==> src/rtl/rewind_walker.sv <==
// rewind_walker: multi-cycle ROB rollback sequencer.
// Walks ROB entries youngest-to-oldest, up to WIDTH per cycle, and broadcasts
// each batch on registered rw_* lanes to the map table, free list and RS.
// A branch rollback rewinds entries strictly younger than br_idx; flush_all
// rewinds every occupied entry. The new ROB tail is reported alongside done.

module rewind_walker #(
  parameter int WIDTH = 3,
  parameter int DEPTH = 32,
  parameter int IDX_W = $clog2(DEPTH),
  parameter int ARC_W = 5,
  parameter int PHY_W = 7,
  parameter int RS_W  = 4
) (
  input  logic                             clk,
  input  logic                             rst_n,
  input  logic                             start,
  input  logic                             flush_all,
  input  logic [IDX_W-1:0]                 tail_idx,
  input  logic [IDX_W-1:0]                 br_idx,
  input  logic [IDX_W:0]                   occ,
  output logic [WIDTH-1:0][IDX_W-1:0]      rd_idx,
  input  logic [WIDTH-1:0][ARC_W-1:0]      rd_arc_dst,
  input  logic [WIDTH-1:0][PHY_W-1:0]      rd_phy_dst,
  input  logic [WIDTH-1:0][PHY_W-1:0]      rd_phy_dst_old,
  input  logic [WIDTH-1:0][RS_W-1:0]       rd_rs_idx,
  output logic [WIDTH-1:0]                 rw_valid,
  output logic [WIDTH-1:0][ARC_W-1:0]      rw_arc_dst,
  output logic [WIDTH-1:0][PHY_W-1:0]      rw_phy_dst,
  output logic [WIDTH-1:0][PHY_W-1:0]      rw_phy_dst_old,
  output logic [WIDTH-1:0][RS_W-1:0]       rw_rs_idx,
  input  logic                             rw_ready,
  output logic                             busy,
  output logic                             done,
  output logic [IDX_W-1:0]                 new_tail
);

  typedef enum logic [1:0] {
    ST_IDLE = 2'd0,
    ST_WALK = 2'd1,
    ST_DONE = 2'd2
  } state_e;

  localparam logic [IDX_W:0]   WIDTH_C = (IDX_W+1)'(WIDTH);
  localparam logic [IDX_W-1:0] ONE_C   = IDX_W'(1);

  state_e                     state_q, state_d;
  logic [IDX_W-1:0]           cursor_q, cursor_d;
  logic [IDX_W:0]             rem_q, rem_d;
  logic [IDX_W-1:0]           nt_q, nt_d;
  logic [WIDTH-1:0]           rw_valid_q, rw_valid_d;
  logic [WIDTH-1:0][ARC_W-1:0] rw_arc_q, rw_arc_d;
  logic [WIDTH-1:0][PHY_W-1:0] rw_phy_q, rw_phy_d;
  logic [WIDTH-1:0][PHY_W-1:0] rw_old_q, rw_old_d;
  logic [WIDTH-1:0][RS_W-1:0]  rw_rs_q, rw_rs_d;
  logic                       busy_q, busy_d;
  logic                       done_q, done_d;
  logic [IDX_W-1:0]           new_tail_q, new_tail_d;

  logic [IDX_W:0]             take_s;
  logic                       load_s;

  // ROB read addresses: lane k looks at cursor-k, wrapping modulo DEPTH
  always_comb begin
    for (int k = 0; k < WIDTH; k++) begin
      rd_idx[k] = cursor_q - IDX_W'(k);
    end
  end

  // Batch size and output-register load enable (empty register or transfer)
  always_comb begin
    if (rem_q > WIDTH_C) begin
      take_s = WIDTH_C;
    end else begin
      take_s = rem_q;
    end
    load_s = (rw_valid_q == '0) || rw_ready;
  end

  // Next-state and next-output computation for the walk sequencer
  always_comb begin
    state_d    = state_q;
    cursor_d   = cursor_q;
    rem_d      = rem_q;
    nt_d       = nt_q;
    rw_valid_d = rw_valid_q;
    rw_arc_d   = rw_arc_q;
    rw_phy_d   = rw_phy_q;
    rw_old_d   = rw_old_q;
    rw_rs_d    = rw_rs_q;

    case (state_q)
      ST_IDLE: begin
        if (start) begin
          cursor_d = tail_idx - ONE_C;
          if (flush_all) begin
            rem_d = occ;
            nt_d  = tail_idx - occ[IDX_W-1:0];
          end else begin
            // Entries strictly younger than the branch; modulo DEPTH
            rem_d = {1'b0, tail_idx - br_idx - ONE_C};
            nt_d  = br_idx + ONE_C;
          end
          if (rem_d == '0) begin
            state_d = ST_DONE;
          end else begin
            state_d = ST_WALK;
          end
        end else begin
          state_d = ST_IDLE;
        end
      end

      ST_WALK: begin
        if (load_s) begin
          if (rem_q == '0) begin
            // Final batch has been accepted: empty the register and report
            rw_valid_d = '0;
            state_d    = ST_DONE;
          end else begin
            // Only valid lanes take new payloads; the rest keep their values
            for (int k = 0; k < WIDTH; k++) begin
              if ((IDX_W+1)'(k) < rem_q) begin
                rw_valid_d[k] = 1'b1;
                rw_arc_d[k]   = rd_arc_dst[k];
                rw_phy_d[k]   = rd_phy_dst[k];
                rw_old_d[k]   = rd_phy_dst_old[k];
                rw_rs_d[k]    = rd_rs_idx[k];
              end else begin
                rw_valid_d[k] = 1'b0;
              end
            end
            cursor_d = cursor_q - take_s[IDX_W-1:0];
            rem_d    = rem_q - take_s;
          end
        end else begin
          // Consumer stalled: hold the current batch unchanged
          state_d = ST_WALK;
        end
      end

      ST_DONE: begin
        state_d = ST_IDLE;
      end

      default: begin
        state_d    = ST_IDLE;
        rw_valid_d = '0;
      end
    endcase

    busy_d = (state_d != ST_IDLE);
    done_d = (state_d == ST_DONE);
    if (state_d == ST_DONE) begin
      new_tail_d = nt_d;
    end else begin
      new_tail_d = '0;
    end
  end

  // State, walk bookkeeping and registered outputs
  always_ff @(posedge clk or negedge rst_n) begin
    if (!rst_n) begin
      state_q    <= ST_IDLE;
      cursor_q   <= '0;
      rem_q      <= '0;
      nt_q       <= '0;
      rw_valid_q <= '0;
      rw_arc_q   <= '0;
      rw_phy_q   <= '0;
      rw_old_q   <= '0;
      rw_rs_q    <= '0;
      busy_q     <= 1'b0;
      done_q     <= 1'b0;
      new_tail_q <= '0;
    end else begin
      state_q    <= state_d;
      cursor_q   <= cursor_d;
      rem_q      <= rem_d;
      nt_q       <= nt_d;
      rw_valid_q <= rw_valid_d;
      rw_arc_q   <= rw_arc_d;
      rw_phy_q   <= rw_phy_d;
      rw_old_q   <= rw_old_d;
      rw_rs_q    <= rw_rs_d;
      busy_q     <= busy_d;
      done_q     <= done_d;
      new_tail_q <= new_tail_d;
    end
  end

  assign rw_valid       = rw_valid_q;
  assign rw_arc_dst     = rw_arc_q;
  assign rw_phy_dst     = rw_phy_q;
  assign rw_phy_dst_old = rw_old_q;
  assign rw_rs_idx      = rw_rs_q;
  assign busy           = busy_q;
  assign done           = done_q;
  assign new_tail       = new_tail_q;

endmodule

==> config.mk <==
export PLATFORM = asap7
export DESIGN_NAME = rewind_walker
export DESIGN_NICKNAME = d
export VERILOG_FILES = /design/src/rtl/rewind_walker.sv
export SDC_FILE = /design/constraint.sdc
export NUM_CORES = 1
export LEC_CHECK = 0
export BUFFER_PORTS_ARGS = -buffer_cell BUFx4_ASAP7_75t_R
export CORE_MARGIN = 1.5
export CORE_UTILIZATION = 40
export CORNER = TC
export CTS_BUF_LIST = BUFx4_ASAP7_75t_R BUFx8_ASAP7_75t_R
export DETAILED_ROUTE_END_ITERATION = 8
export PLACE_DENSITY = 0.66
export SKIP_LAST_GASP = 1
export SYNTH_ARGS = -nofsm -noshare
export SYNTH_HDL_FRONTEND = slang
export SYNTH_SLANG_ARGS = --single-unit
==> constraint.sdc <==
# times in ps, capacitances in fF
create_clock -name clk -period 360 [get_ports clk]
set_clock_uncertainty 10 [all_clocks]
set_input_delay 18 -clock clk [delete_from_list [all_inputs] [get_ports clk]]
set_output_delay 18 -clock clk [all_outputs]
set_load 2 [all_outputs]
Word level (Yosys, flattened, before mapping)
Index checks and enable logic that the tools add are counted.
{"block": "totals", "regBits": 97, "input_bits": 90, "output_inout_bits": 94, "elab_cells": 81}
{"block": "classes", "addsub": 9, "magnitude_cmp": 4, "n_eq_ne": 6, "n_mux": 27, "n_bitwise": 2, "n_reduce_logical": 13}
{"operator": "2-to-1 mux 6 bit", "n": 7}
{"operator": "2-to-1 mux 5 bit", "n": 7}
{"operator": "AND reduction 4 bit", "n": 4}
{"operator": "subtractor 5 x 1 -> 5 bit (second input constant)", "n": 3}
{"operator": "subtractor 5 bit", "n": 3}
{"operator": "zero test 6 bit", "n": 2}
{"operator": "less-than comparator 1 x 6 -> 1 bit (first input constant)", "n": 2}
{"operator": "one-hot mux 6 bit (2 select lines)", "n": 1}
{"operator": "one-hot mux 5 bit (2 select lines)", "n": 1}
{"operator": "2-to-1 mux 2 bit", "n": 4}
{"operator": "> comparator 6 x 2 -> 1 bit (second input constant)", "n": 1}
{"operator": "less-than comparator 2 x 6 -> 1 bit (first input constant)", "n": 1}
{"operator": "2-to-1 mux 3 bit", "n": 2}
{"operator": "inequality test 2 bit (second input constant)", "n": 3}
{"operator": "one-hot mux 3 bit (2 select lines)", "n": 1}
{"operator": "subtractor 6 bit", "n": 1}
{"operator": "adder 5 x 1 -> 5 bit (second input constant)", "n": 1}
{"operator": "subtractor 5 x 2 -> 5 bit (second input constant)", "n": 1}
{"operator": "== test 2 bit (second input constant)", "n": 2}
{"operator": "one-hot mux 2 bit (2 select lines)", "n": 1}
{"operator": "nonzero test 2 bit", "n": 2}
{"operator": "zero test 3 bit", "n": 1}
{"operator": "2-to-1 mux 1 bit", "n": 3}
{"operator": "== test 2 x 1 -> 1 bit (second input constant)", "n": 1}
{"operator": "5 further kinds", "n": 6}

Longest topological paths before layout
Gate-level depths: netlist of the first run.
{"block": "logic_depth", "word_depth": 11, "depth_mapped": 10, "depth_no_buf": 10}

Worst setup path before layout of the first run
No wires, ideal clock.
{"block": "synth_path", "path_kind": "flip-flop to flip-flop", "start": "register rem_q[3]", "end": "register cursor_q[4]", "setup_ps": 27.4, "arrival_time_ps": 285.8, "required_ps": 322.6, "path_slack_ps": 36.8, "path_stages_with_launch": 10, "n_path_buf": 1, "period_less_slack_ps": 323.2, "cell_sequence": "DFFASRHQNx1 > AND4x1 > BUFx6f > NAND2x1 > AND2x2 > FAx1 > INVx1 > AND3x1 > AO32x1 > AOI22x1"}
{"block": "synth_between", "elab_chain_len": 6, "elab_cells_between_ends": 9, "classes_between": "add/sub (1); order compare (1); eq/ne (1); mux (4); reduce/logical (2)"}
{"item": "from (decl)", "line": "49", "text": "logic [IDX_W:0] rem_q, rem_d;"}
{"item": "from (signal assigned)", "line": "179", "text": "rem_q <= rem_d;"}
{"item": "> comparator 6 x 2 -> 1 bit", "line": "72", "text": "if (rem_q > WIDTH_C) begin"}
{"item": "2-to-1 mux 6 bit", "line": "72"}
{"item": "subtractor 5 bit", "line": "133", "text": "cursor_d = cursor_q - take_s[IDX_W-1:0];"}
{"item": "2-to-1 mux 5 bit", "line": "116", "text": "if (rem_q == '0) begin"}
{"item": "2-to-1 mux 5 bit", "line": "115", "text": "if (load_s) begin"}
{"item": "one-hot mux 5 bit (2 select lines)", "line": "92", "text": "case (state_q)"}
{"item": "to (signal assigned)", "line": "178", "text": "cursor_q <= cursor_d;"}
{"item": "to (decl)", "line": "48", "text": "logic [IDX_W-1:0] cursor_q, cursor_d;"}
Several ways; a longest one is shown, not always the timed one. The select of a mux whose other input is x is not followed.
A chain may end at the register's enable or synchronous reset.

Worst setup path in the final report of the first run
{"block": "layout_path", "start": "register state_q[0]", "end": "register rw_arc_q, in the netlist rw_arc_dst[14]"}
{"block": "layout_between", "elab_chain_len": 2}
{"item": "from (decl)", "line": "47", "text": "state_e state_q, state_d;"}
{"item": "from (signal assigned)", "line": "177", "text": "state_q <= state_d;"}
{"item": "== test 2 x 1 -> 1 bit", "line": "92"}
{"item": "AND reduction 4 bit (no line)"}
{"item": "to (signal assigned)", "line": "182", "text": "rw_arc_q <= rw_arc_d;"}
{"item": "to (decl)", "line": "52", "text": "logic [WIDTH-1:0][ARC_W-1:0] rw_arc_q, rw_arc_d;"}
Every way passes these cells.

==> summary.txt, run 1 <==
CTS
  – Reg clk slew, reported paths: 27 ps
  – CTS resizes: 0
  – CTS tree: done
  – Clock latency on the worst-skew pair: 65 ps
  – Clock sinks: 96
  – CTS H-Tree Depth: 3
  – Clock buffer depth: 2
  – # Post-CTS Setup Buffers: 0
  – Clock Tree Root: BUFx4
  – Cts hold-fix bufs: 182
  – TritonCTS Buffers: 9

Die
  – Die ar.: 278.5 um2
  – Site Rows: 50
  – Initial core utilization: 0.4064
  – # IOs: 184
  – Die height: 16.69 um
  – Die width: 16.69 um
  – CORE AREA: 184.4 um2

Timing
  – Highest clock rate: 2986 MHz
  – RSZ-0062 raised after global routing: no
  – Slew Limit Fails: 0
  – Setup Viol. Count Final: 0
  – Fin crit share: 0.9303
  – Crit path time final: 334.9 ps
  – Final Hold Vio Count: 9
  – Worst-Margin Slew: 271.4 ps
  – Slew Limit Headroom: 0.1518
  – Setup TNS: 0 ps
  – Worst Hold Margin: -19.37 ps

Critical path
  – WS Path Type: reg -> reg
  – CP Max Fanout: 42
  – Worst setup SP type: flip-flop
  – Arrival @ worst endpoint: 387 ps
  – Critical Path RT: 412 ps
  – Bufs and invs on worst path: 3
  – Cell chain of the critical path: INVx1 > AND3x4 > OA21x2 > BUFx6f > NOR2x1 > AO21x1 > BUFx2
  – Crit. End Element: flip-flop
  – Crit-path leading delay family: buffers and inverters
  – Critical path's slowest cell: DFFASRHQNx1
  – Worst path max stage delay: between 60 and 70 ps

Placement
  – Detailed placer's ending HPWL: 1.362 mm
  – Routability cong.: 0.5546
  – Port Buf Inserts: 183

Synth
  – Most used DFF post-synth: DFFASRHQNx1
  – Yosys top cell area share: 0.4855
  – Area of the mapped netlist: around 75 um2
  – Synth Warn #: 1
  – Synth area leader: DFFASRHQNx1
  – Async set-or-reset flop fraction in the synthesized netlist: 1.000
  – FF+latch count, synth: 96
  – Post-synthesis sequential area ratio: 0.4855
  – Mapped Cells: 534
  – Synth area leaders: DFFASRHQNx1 (49%), AO21x1 (9.9%), INVx1 (6.0%), NOR2x1 (5.5%), AND3x1 (3.7%)
  – Yosys cell types: 41
  – Syn Area/Cell: 0.1404 um2

Run status
  – Status: finished with violations
  – Failing checks: hold timing

Run
  – Maxcap violations: 0

Routing
  – Routed WL: 1.959 mm
  – # DRC: 0
  – First-pass iteration count of the detailed router: 3
  – WL/cell: 1.786 um
  – M4 wire length: 217 um
  – Via count: 6528
  – M3 wire length: 922 um
  – Post-route antenna net violation count: 0
  – Vias per cell: 5.951
  – Initial drt markers: approximately 140
  – M2 WL: 724 um

Power
  – Static leakage: 83.08 nW
  – Pwr dens: 17050 nW/um2
  – Maximum VDD drop: 4452 uV

Cells and area
  – Fin util: 0.6178
  – Share of cells above drive strength 1: 0.4754
  – Diode count: 0
  – Synthesis-to-layout area growth: 52.01%
  – Multi-input logic area: 30.72 um2
  – Reg area: 36.39 um2
  – # nets final: 1086
  – Filler Cells Inserted: a little over 900

Global route
  – Largest net degree at the start of global routing: 97
  – Total Routing Usage GR: 0.08424
  – First-pass GRT wire length: 3.091 mm
  – Vias in the first global route: 6341
  – GRT overflow: 0

Min path
  – Type of the worst min-delay path: in -> async
## registers in the layout, indices dropped and copies added (netlist names)
register and count:
rem_q 6, cursor_q 5, state_q 1, rw_phy_dst 21
rw_arc_dst 15, rw_rs_idx 12, busy 1, rw_valid 3
done 1, rw_phy_dst_old 21, nt_q 5, new_tail 5
## area by class of cell
class,instances,share of cell area
Sequential cell,96,0.3194
Timing Repair Buffer,384,0.2946
Multi-Input combinational cell,300,0.2696
Inverter,105,0.04069
Tie cell,96,0.03685
Tap cell,100,0.02559
Clock buffer,11,0.009853
Clock inverter,5,0.003455
## per-stage QoR
step | instances | area, um2 | total power, mW | worst slack [ps]
2_1_floorplan | 629 | 79.11 | 1.333 | 36.76
3_3_place_gp | 888 | 98.36 | 1.663 | 25.31
3_5_place_dp | 888 | 98.36 | 1.672 | 24.32
4_1_cts | 1086 | 113.1 | 1.941 | 31.36
5_1_grt | 1097 | 113.9 | 2.018 | 15.10
6_report | 1097 | 113.9 | 1.943 | 25.11
## Yosys cell counts (4+ instances only)
| library cell | number |
|---|---|
| AND4x1 | 8 |
| OAI21x1 | 4 |
| NOR2x1 | 47 |
| DFFASRHQNx1 | 96 |
| OR3x1 | 5 |
| INVx1 | 103 |
| BUFx6f | 7 |
| AO21x1 | 85 |
| XNOR2x1 | 4 |
| AOI21x1 | 9 |
| OR4x1 | 4 |
| BUFx2 | 19 |
| AND3x1 | 32 |
| FAx1 | 4 |
| NAND2x1 | 17 |
| OA21x2 | 20 |
| XNOR2x2 | 13 |
| OA211x2 | 9 |
| XOR2x2 | 4 |
| AND2x2 | 12 |
## metal layers
layer  up-vias  global-route usage  share of wire
M2        3496              0.1909           0.37
M4         103             0.02947           0.11
M3         426              0.1643           0.47
M1        2501                   -              -
M6           0                   0              0
M5           2             0.02816          0.048
M7           -                   0              0
## path summary, 6_finish.rpt
| check | start | cells after the start | end | slack (ps) |
|---|---|---|---|---|
| worst max-delay path | state_q[0]$_DFF_PN0_ | 7 | rw_arc_dst[14]$_DFFE_PN0P_ | 25 |
| worst min-delay path | rst_n | 2 | rw_arc_dst[11]$_DFFE_PN0P_ | -19 |
| worst max register to register | state_q[0]$_DFF_PN0_ | 7 | rw_arc_dst[14]$_DFFE_PN0P_ | 25 |
| worst min register to register | rem_q[5]$_DFFE_PN0P_ | 1 | rem_q[5]$_DFFE_PN0P_ | 48 |
| max in group asynchronous | rst_n | 3 | rw_rs_idx[9]$_DFFE_PN0P_ | 271 |
| min in group clk | tail_idx[2] | 4 | nt_q[2]$_DFF_PN0_ | 4 |
## layout by cell type, fill, tap and decap left out, types with 2 or more instances in the layout
cell type    instances
BUFx4              194
BUFx2              193
INVx1              103
DFFASRHQNx1         96
TIEHIx1             96
AO21x1              85
NOR2x1              47
AND3x1              32
OA21x2              20
NAND2x1             17
XNOR2x2             13
AND2x2              12
AOI21x1              9
OA211x2              9
AND4x1               8
BUFx3                6
OR3x1                5
XNOR2x1              4
XOR2x2               4
OR4x1                4
OAI21x1              4
FAx1                 4
INVx2                3
MAJx2                3
OAI22x1              3
INVx3                2
AO22x1               2
NAND2x2              2
OR2x2                2
AOI22x1              2
AO32x1               2
BUFx6f               2
## power by group
group / switching (mW) / internal (mW) / total, mW
clock: 0.107 / 0.0609 / 0.168
combinational: 0.517 / 0.626 / 1.14
sequential: 0.110 / 0.523 / 0.633
## logic make-up (layout without fill, tap and decap cells)
family	count (synthesis)	after routing	synth area share
XOR/XNOR	21	21	0.04571
buffers and inverters	137	505	0.1041
adder cells (fa/ha/maj)	7	7	0.01614
other	1	96	0.0005835
AND/OR/NAND/NOR	133	133	0.1646
AO/OA/AOI/OAI	139	139	0.1834
flip-flops	96	96	0.4855
Note: power is estimated with default switching activity, not from simulation.
==> inputs of run 2 (changes only) <==
--- a/config.mk
+++ b/config.mk
@@ -7,11 +7,11 @@
 export LEC_CHECK = 0
 export BUFFER_PORTS_ARGS = -buffer_cell BUFx4_ASAP7_75t_R
 export CORE_MARGIN = 1.5
-export CORE_UTILIZATION = 40
+export CORE_UTILIZATION = 54
 export CORNER = TC
 export CTS_BUF_LIST = BUFx4_ASAP7_75t_R BUFx8_ASAP7_75t_R
 export DETAILED_ROUTE_END_ITERATION = 8
-export PLACE_DENSITY = 0.66
+export PLACE_DENSITY = 0.84
 export SKIP_LAST_GASP = 1
 export SYNTH_ARGS = -nofsm -noshare
 export SYNTH_HDL_FRONTEND = slang
==> run 2 against run 1 <==
The run still ends with hold timing unresolved. Via count is 6.4% higher. Global-route usage up 3.2 points. Final cell count fell by 0.91%. First-iteration DRC count rose by 42%. Critical path type unchanged. Sequential power grew 0.8%. Total power increased by 2.6%. Largest cell class unchanged.
==> summary.txt, run 2 (synthesis results as in run 1) <==
Die
  – Die ar.: 218.5 um2 (-22%)
  – CORE AREA: 136.0 um2 (-26%)
  – Site Rows: 43 (-14%)
  – Die width: 14.78 um (-11%)
  – Initial core utilization: 0.5510 (+0.1446)
  – # IOs: 184 (unchanged)
  – Die height: 14.78 um (-11%)

Global route
  – Total Routing Usage GR: 0.1159 (+0.03164)
  – First-pass GRT wire length: 3.211 mm (+3.9%)
  – GRT Max-Usage Layer: M3
  – M4 usage in global routing: 0.03693 (+0.007462)
  – Largest net degree at the start of global routing: 97 (unchanged)
  – M2 global-route usage: 0.2305 (+0.03963)
  – Vias in the first global route: 6534 (+3.0%)
  – GRT overflow: 0 (unchanged)
  – GR Layer Usage M3: 0.2553 (+0.09093)

Power
  – Maximum VDD drop: 7967 uV (+79%)
  – NetSw: 0.7739 mW (+5.5%)
  – Sw Share: 0.3881 (+0.01066)
  – Pwr Total: 1.994 mW (+2.6%)
  – Internal: 1.220 mW (+0.87%)
  – Reg power frac: 0.320 (-0.006)
  – Pwr dens: 17440 nW/um2 (+2.3%)
  – Comb power frac: 0.587 (about the same)
  – Clock power frac: 0.093 (+0.006)
  – Static leakage: 83.82 nW (+0.89%)

Critical path
  – Critical Path RT: 414 ps (+2 ps)
  – Crit. End Element: flip-flop
  – CP Max Fanout: 29 (-31%)
  – WS Path Type: reg -> reg
  – Reg2reg path depth: 7 (unchanged)
  – Arrival @ worst endpoint: 397 ps (+10 ps)
  – Worst setup SP type: flip-flop

Min path
  – Type of the worst min-delay path: in -> async

Cells and area
  – Diode count: 0 (unchanged)
  – Most frequent cells in the layout: BUFx2 (195), BUFx4 (192), INVx1 (103), DFFASRHQNx1 (96), TIEHIx1 (96)
  – Synthesis-to-layout area growth: 52.54%
  – Fin util: 0.8404 (+0.2226)
  – Fin cells: 1087 (-0.91%)
  – Fin area: 114.3 um2 (+0.34%)
  – Commonest non-fill, non-tap cell in the layout: BUFx2
  – # nets final: 1090 (+0.37%)
  – Share of cells above drive strength 1: 0.4775 (+0.002096)

Timing
  – Highest clock rate: 2916 MHz (-2.4%)
  – Setup Viol. Count Final: 0 (unchanged)
  – Worst-Margin Slew: 225.9 ps (-45.47 ps)
  – Setup TNS: 0 ps (unchanged)
  – Slew Limit Fails: 0 (unchanged)
  – Worst Hold Margin: -2.809 ps (+16.56 ps)
  – Final Hold Vio Count: 3 (-6)
  – Crit path time final: 343.0 ps (+8.070 ps)
  – Fin crit share: 0.9527 (+0.02242)
  – Slew Limit Headroom: 0.2939 (+0.1421)
  – RSZ-0062 raised after global routing: no

CTS
  – TritonCTS Buffers: 9 (unchanged)
  – # Post-CTS Setup Buffers: 0 (unchanged)
  – Clock buffer depth: 2 (unchanged)
  – Clock sinks: 96 (unchanged)
  – Reg clk slew, reported paths: 29 ps (+2 ps)
  – CTS H-Tree Depth: 3 (unchanged)
  – CTS tree: done
  – Clock Tree Root: BUFx4
  – Clock latency on the worst-skew pair: 68 ps (+3 ps)

Routing
  – Routed WL: 2.276 mm (+16%)
  – Post-route antenna net violation count: 0 (unchanged)
  – Initial drt markers: 194 (+42%)
  – # DRC: 0 (unchanged)
  – M4 wire length: 289 um (+33%)
  – WL/cell: 2.094 um (+17%)
  – M2 WL: 673 um (-7.0%)
  – First-pass iteration count of the detailed router: 5 (+2)
  – Via count: 6943 (+6.4%)
  – Vias per cell: 6.387 (+7.3%)
  – M3 wire length: 1.175 mm (+27%)

Placement
  – Routability cong.: 0.5612 (+1.2%)
  – Detailed placer's ending HPWL: 1.360 mm (-0.15%)
  – Port Buf Inserts: 183 (unchanged)
  – Area after DPL: 98.18 um2 (-0.18%)
  – Placed cell count: 876 (-1.4%)

Run status
  – Status: finished with violations
  – Failing checks: hold timing

Run
  – Maxcap violations: 0 (unchanged)
-- run 2: changes by cell type in the layout (fill, tap and decap cells not counted), sizes merged --
cell	previous run	this run
CKINVDC	0	1
INV	110	109
BUF	395	399
-- run 2: timing repair --
item	in CTS	in global routing
endpoints found under the hold margin	174	75
gates resized for setup	0	0
hold buffers	179	16
-- run 2: path summary, 6_finish.rpt --
path	start	end	slack [ps]
max	state_q[0]$_DFF_PN0_	rw_rs_idx[5]$_DFFE_PN0P_	17
min	rst_n	rw_arc_dst[11]$_DFFE_PN0P_	-3
max reg2reg	state_q[0]$_DFF_PN0_	rw_rs_idx[5]$_DFFE_PN0P_	17
min reg2reg	rem_q[5]$_DFFE_PN0P_	rem_q[5]$_DFFE_PN0P_	46
max in group asynchronous	rst_n	rw_rs_idx[11]$_DFFE_PN0P_	238
min in group clk	occ[5]	rem_q[5]$_DFFE_PN0P_	1
-- run 2: stage by stage --
stage,setup WS (ps),hold WS [ps]
2_1_floorplan,36.76,-13.16
3_3_place_gp,40.08,40.28
3_5_place_dp,37.09,40.45
4_1_cts,31.16,-14.35
5_1_grt,13.79,-0.9978
6_report,17.04,-2.809
-- run 2: final cells by class --
cell class,instances,area (um2)
sequential,96,36.39
clock buffer,11,1.268
fill,565,21.71
tap,86,2.508
clock inverter,5,0.6707
timing repair buffer,388,33.94
tie,96,4.199
multi-input combinational,300,30.72
inverter,105,4.636
-- run 2: routing by layer --
layer | part of all wire | vias to the layer above
M7 | 0 | -
M6 | 0 | 0
M5 | 0.060 | 0
M4 | 0.13 | 137
M3 | 0.52 | 633
M2 | 0.30 | 3662
M1 | - | 2511
-- run 2: power by group through the flow --
stage | clock (mW) | sequential [mW] | combinational (mW)
after detailed placement | 0 | 0.640 | 1.03
final | 0.186 | 0.638 | 1.17
after floorplan | 0 | 0.613 | 0.720
after global placement | 0 | 0.635 | 1.02
after global routing | 0.196 | 0.644 | 1.21
after CTS | 0.183 | 0.630 | 1.14
-- run 2: critical path, stage by stage, from the launching register on --
cell and delay [ps]:
DFFASRHQNx1 64, INVx1 34, AND3x4 59, AND2x2 63, BUFx6f 41, NOR2x1 16
AO21x1 26, BUFx2 20
==> inputs of run 3 (changes only) <==
--- a/config.mk
+++ b/config.mk
@@ -12,6 +12,7 @@
 export CTS_BUF_LIST = BUFx4_ASAP7_75t_R BUFx8_ASAP7_75t_R
 export DETAILED_ROUTE_END_ITERATION = 8
 export PLACE_DENSITY = 0.84
+export SKIP_CTS_REPAIR_TIMING = 1
 export SKIP_LAST_GASP = 1
 export SYNTH_ARGS = -nofsm -noshare
 export SYNTH_HDL_FRONTEND = slang
==> constraint.sdc (replaced) <==
# times in ps, capacitances in fF
create_clock -name clk -period 381 [get_ports clk]
set_clock_uncertainty 10 [all_clocks]
set_input_delay 19.05 -clock clk [delete_from_list [all_inputs] [get_ports clk]]
set_output_delay 19.05 -clock clk [all_outputs]
set_load 2 [all_outputs]
==> run 3 against run 2 <==
The run still ends with hold timing unresolved. Critical endpoint is now rw_rs_idx[4]$_DFFE_PN0P_. Sequential power is 5.5% lower. Critical path type unchanged. Setup slack better by 20 ps. Wire length is 2.8% lower.
==> summary.txt, run 3 (synthesis results as in run 1) <==
Power
  – NetSw: 0.7085 mW (-8.5%)
  – Clock power frac: 0.089 (-0.004)
  – Comb power frac: 0.584 (-0.003)
  – Pwr dens: 16410 nW/um2 (-5.9%)
  – Maximum VDD drop: 7185 uV (-9.8%)
  – Static leakage: 81.92 nW (-2.3%)
  – Sw Share: 0.3841 (-0.003974)
  – Internal: 1.136 mW (-6.9%)
  – Reg power frac: 0.327 (+0.007)

Timing
  – Fin crit share: 0.9037 (-0.04897)
  – Final Hold Vio Count: 2 (-1)
  – Slew Limit Headroom: 0.1825 (-0.1115)
  – Highest clock rate: 2904 MHz (-0.39%)
  – Worst-Margin Slew: 261.6 ps (+35.67 ps)
  – Slew Limit Fails: 0 (unchanged)
  – RSZ-0062 raised after global routing: no
  – Setup Viol. Count Final: 0 (unchanged)
  – Crit path time final: 344.3 ps (+1.348 ps)
  – Setup TNS: 0 ps (unchanged)
  – Worst Hold Margin: -9.797 ps (-6.987 ps)

Run status
  – Failing checks: hold timing
  – Status: finished with violations

Critical path
  – Reg2reg path depth: 8 (+1)
  – CP Max Fanout: 16 (-45%)
  – Arrival @ worst endpoint: 384 ps (-13 ps)
  – WS Path Type: reg -> reg
  – Worst setup SP type: flip-flop
  – Crit. End Element: flip-flop
  – Critical Path RT: 421 ps (+7 ps)

CTS
  – CTS tree: done
  – Clock sinks: 96 (unchanged)
  – TritonCTS Buffers: 9 (unchanged)
  – Clock Tree Root: BUFx4
  – Clock latency on the worst-skew pair: 65 ps (-3 ps)
  – Clock buffer depth: 2 (unchanged)
  – Reg clk slew, reported paths: 28 ps (about the same)
  – CTS H-Tree Depth: 3 (unchanged)

Routing
  – Via count: 6799 (-2.1%)
  – Post-route antenna net violation count: 0 (unchanged)
  – Vias per cell: 6.384 (about the same)
  – # DRC: 0 (unchanged)
  – Routed WL: 2.212 mm (-2.8%)
  – Initial drt markers: 178 (-8.2%)
  – WL/cell: 2.077 um (-0.80%)
  – First-pass iteration count of the detailed router: 4 (-1)

Global route
  – First-pass GRT wire length: 2.648 mm (-18%)
  – Largest net degree at the start of global routing: 97 (unchanged)
  – GRT overflow: 0 (unchanged)
  – Vias in the first global route: 5333 (-18%)
  – Total Routing Usage GR: 0.09478 (-0.02110)

Die
  – # IOs: 184 (unchanged)
  – Initial core utilization: 0.5510 (unchanged)
  – Site Rows: 43 (unchanged)
  – CORE AREA: 136.0 um2 (unchanged)
  – Die height: 14.78 um (unchanged)
  – Die width: 14.78 um (unchanged)
  – Die ar.: 218.5 um2 (unchanged)

Min path
  – Type of the worst min-delay path: in -> async

Cells and area
  – Fin area: 112.4 um2 (-1.7%)
  – Diode count: 0 (unchanged)
  – Most frequent cells in the layout: BUFx4 (195), BUFx2 (175), INVx1 (103), DFFASRHQNx1 (96), TIEHIx1 (96)
  – # nets final: 1068 (-2.0%)
  – Commonest non-fill, non-tap cell in the layout: BUFx4
  – Share of cells above drive strength 1: 0.4658 (-0.01174)
  – Synthesis-to-layout area growth: 49.91%

Placement
  – Detailed placer's ending HPWL: 1.367 mm (+0.53%)
  – Area after DPL: 98.01 um2 (-0.18%)
  – Routability cong.: 0.5644 (+0.57%)
  – Port Buf Inserts: 183 (unchanged)

Run
  – Maxcap violations: 0 (unchanged)
[run 3: routing by layer]
metal / global-route usage / vias to the layer above / routed length, um
M2: 0.2083 / 3620 / 668
M3: 0.1862 / 586 / 1145
M4: 0.03308 / 124 / 271
M7: 0 / - / 0
M6: 0 / 0 / 3
M1: - / 2467 / -
M5: 0.03892 / 2 / 123
[run 3: path summary, 6_finish.rpt]
path	start	to	slack, ps
max	rem_q[3]$_DFFE_PN0P_	rw_rs_idx[4]$_DFFE_PN0P_	37
min	rst_n	rw_arc_dst[11]$_DFFE_PN0P_	-10
max reg2reg	rem_q[3]$_DFFE_PN0P_	rw_rs_idx[4]$_DFFE_PN0P_	37
min reg2reg	rem_q[5]$_DFFE_PN0P_	rem_q[5]$_DFFE_PN0P_	47
max in group asynchronous	rst_n	rw_phy_dst_old[15]$_DFFE_PN0P_	283
min in group clk	rd_phy_dst[16]	rw_phy_dst[16]$_DFFE_PN0P_	2
[run 3: critical path: stages, from the launching register on]
cell and delay (ps):
DFFASRHQNx1 78, AND4x1 43, BUFx3 31, NAND2x2 16
AND2x2 51, BUFx6f 41, NOR2x1 15, AO21x1 19
BUFx2 19
[run 3: cell type report]
type                    count  area, um2
well taps                  86      2.508
multi-input cells         300      30.72
clock buffers              13      1.400
fillers                   533      23.68
flip-flops and latches     96      36.39
tie cells                  96      4.199
repair buffers            366      32.31
inverters                 105      4.636
clock inverters             3     0.2041
[run 3: metrics by stage]
| step | power [mW] | utilization | hold WS (ps) | setup slack, ps | cells |
|---|---|---|---|---|---|
| detailed placement | 1.582 | 0.7204 | 41.59 | 40.23 | 874 |
| global placement | 1.566 | 0.7204 | 41.25 | 46.48 | 874 |
| floorplan | 1.260 | - | -12.11 | 57.76 | 629 |
| global route | 1.901 | 0.8260 | -5.075 | 29.28 | 1065 |
| CTS | 1.741 | 0.7322 | -33.80 | 54.30 | 890 |
| finish | 1.844 | 0.8260 | -9.797 | 36.69 | 1065 |
[run 3: power groups by stage]
stage / Sequential [mW] / Combinational, mW / Clock, mW
after floorplan: 0.579 / 0.681 / 0
after global placement: 0.601 / 0.964 / 0
after detailed placement: 0.605 / 0.976 / 0
final: 0.603 / 1.08 / 0.165
after CTS: 0.596 / 0.980 / 0.164
after global routing: 0.610 / 1.12 / 0.174
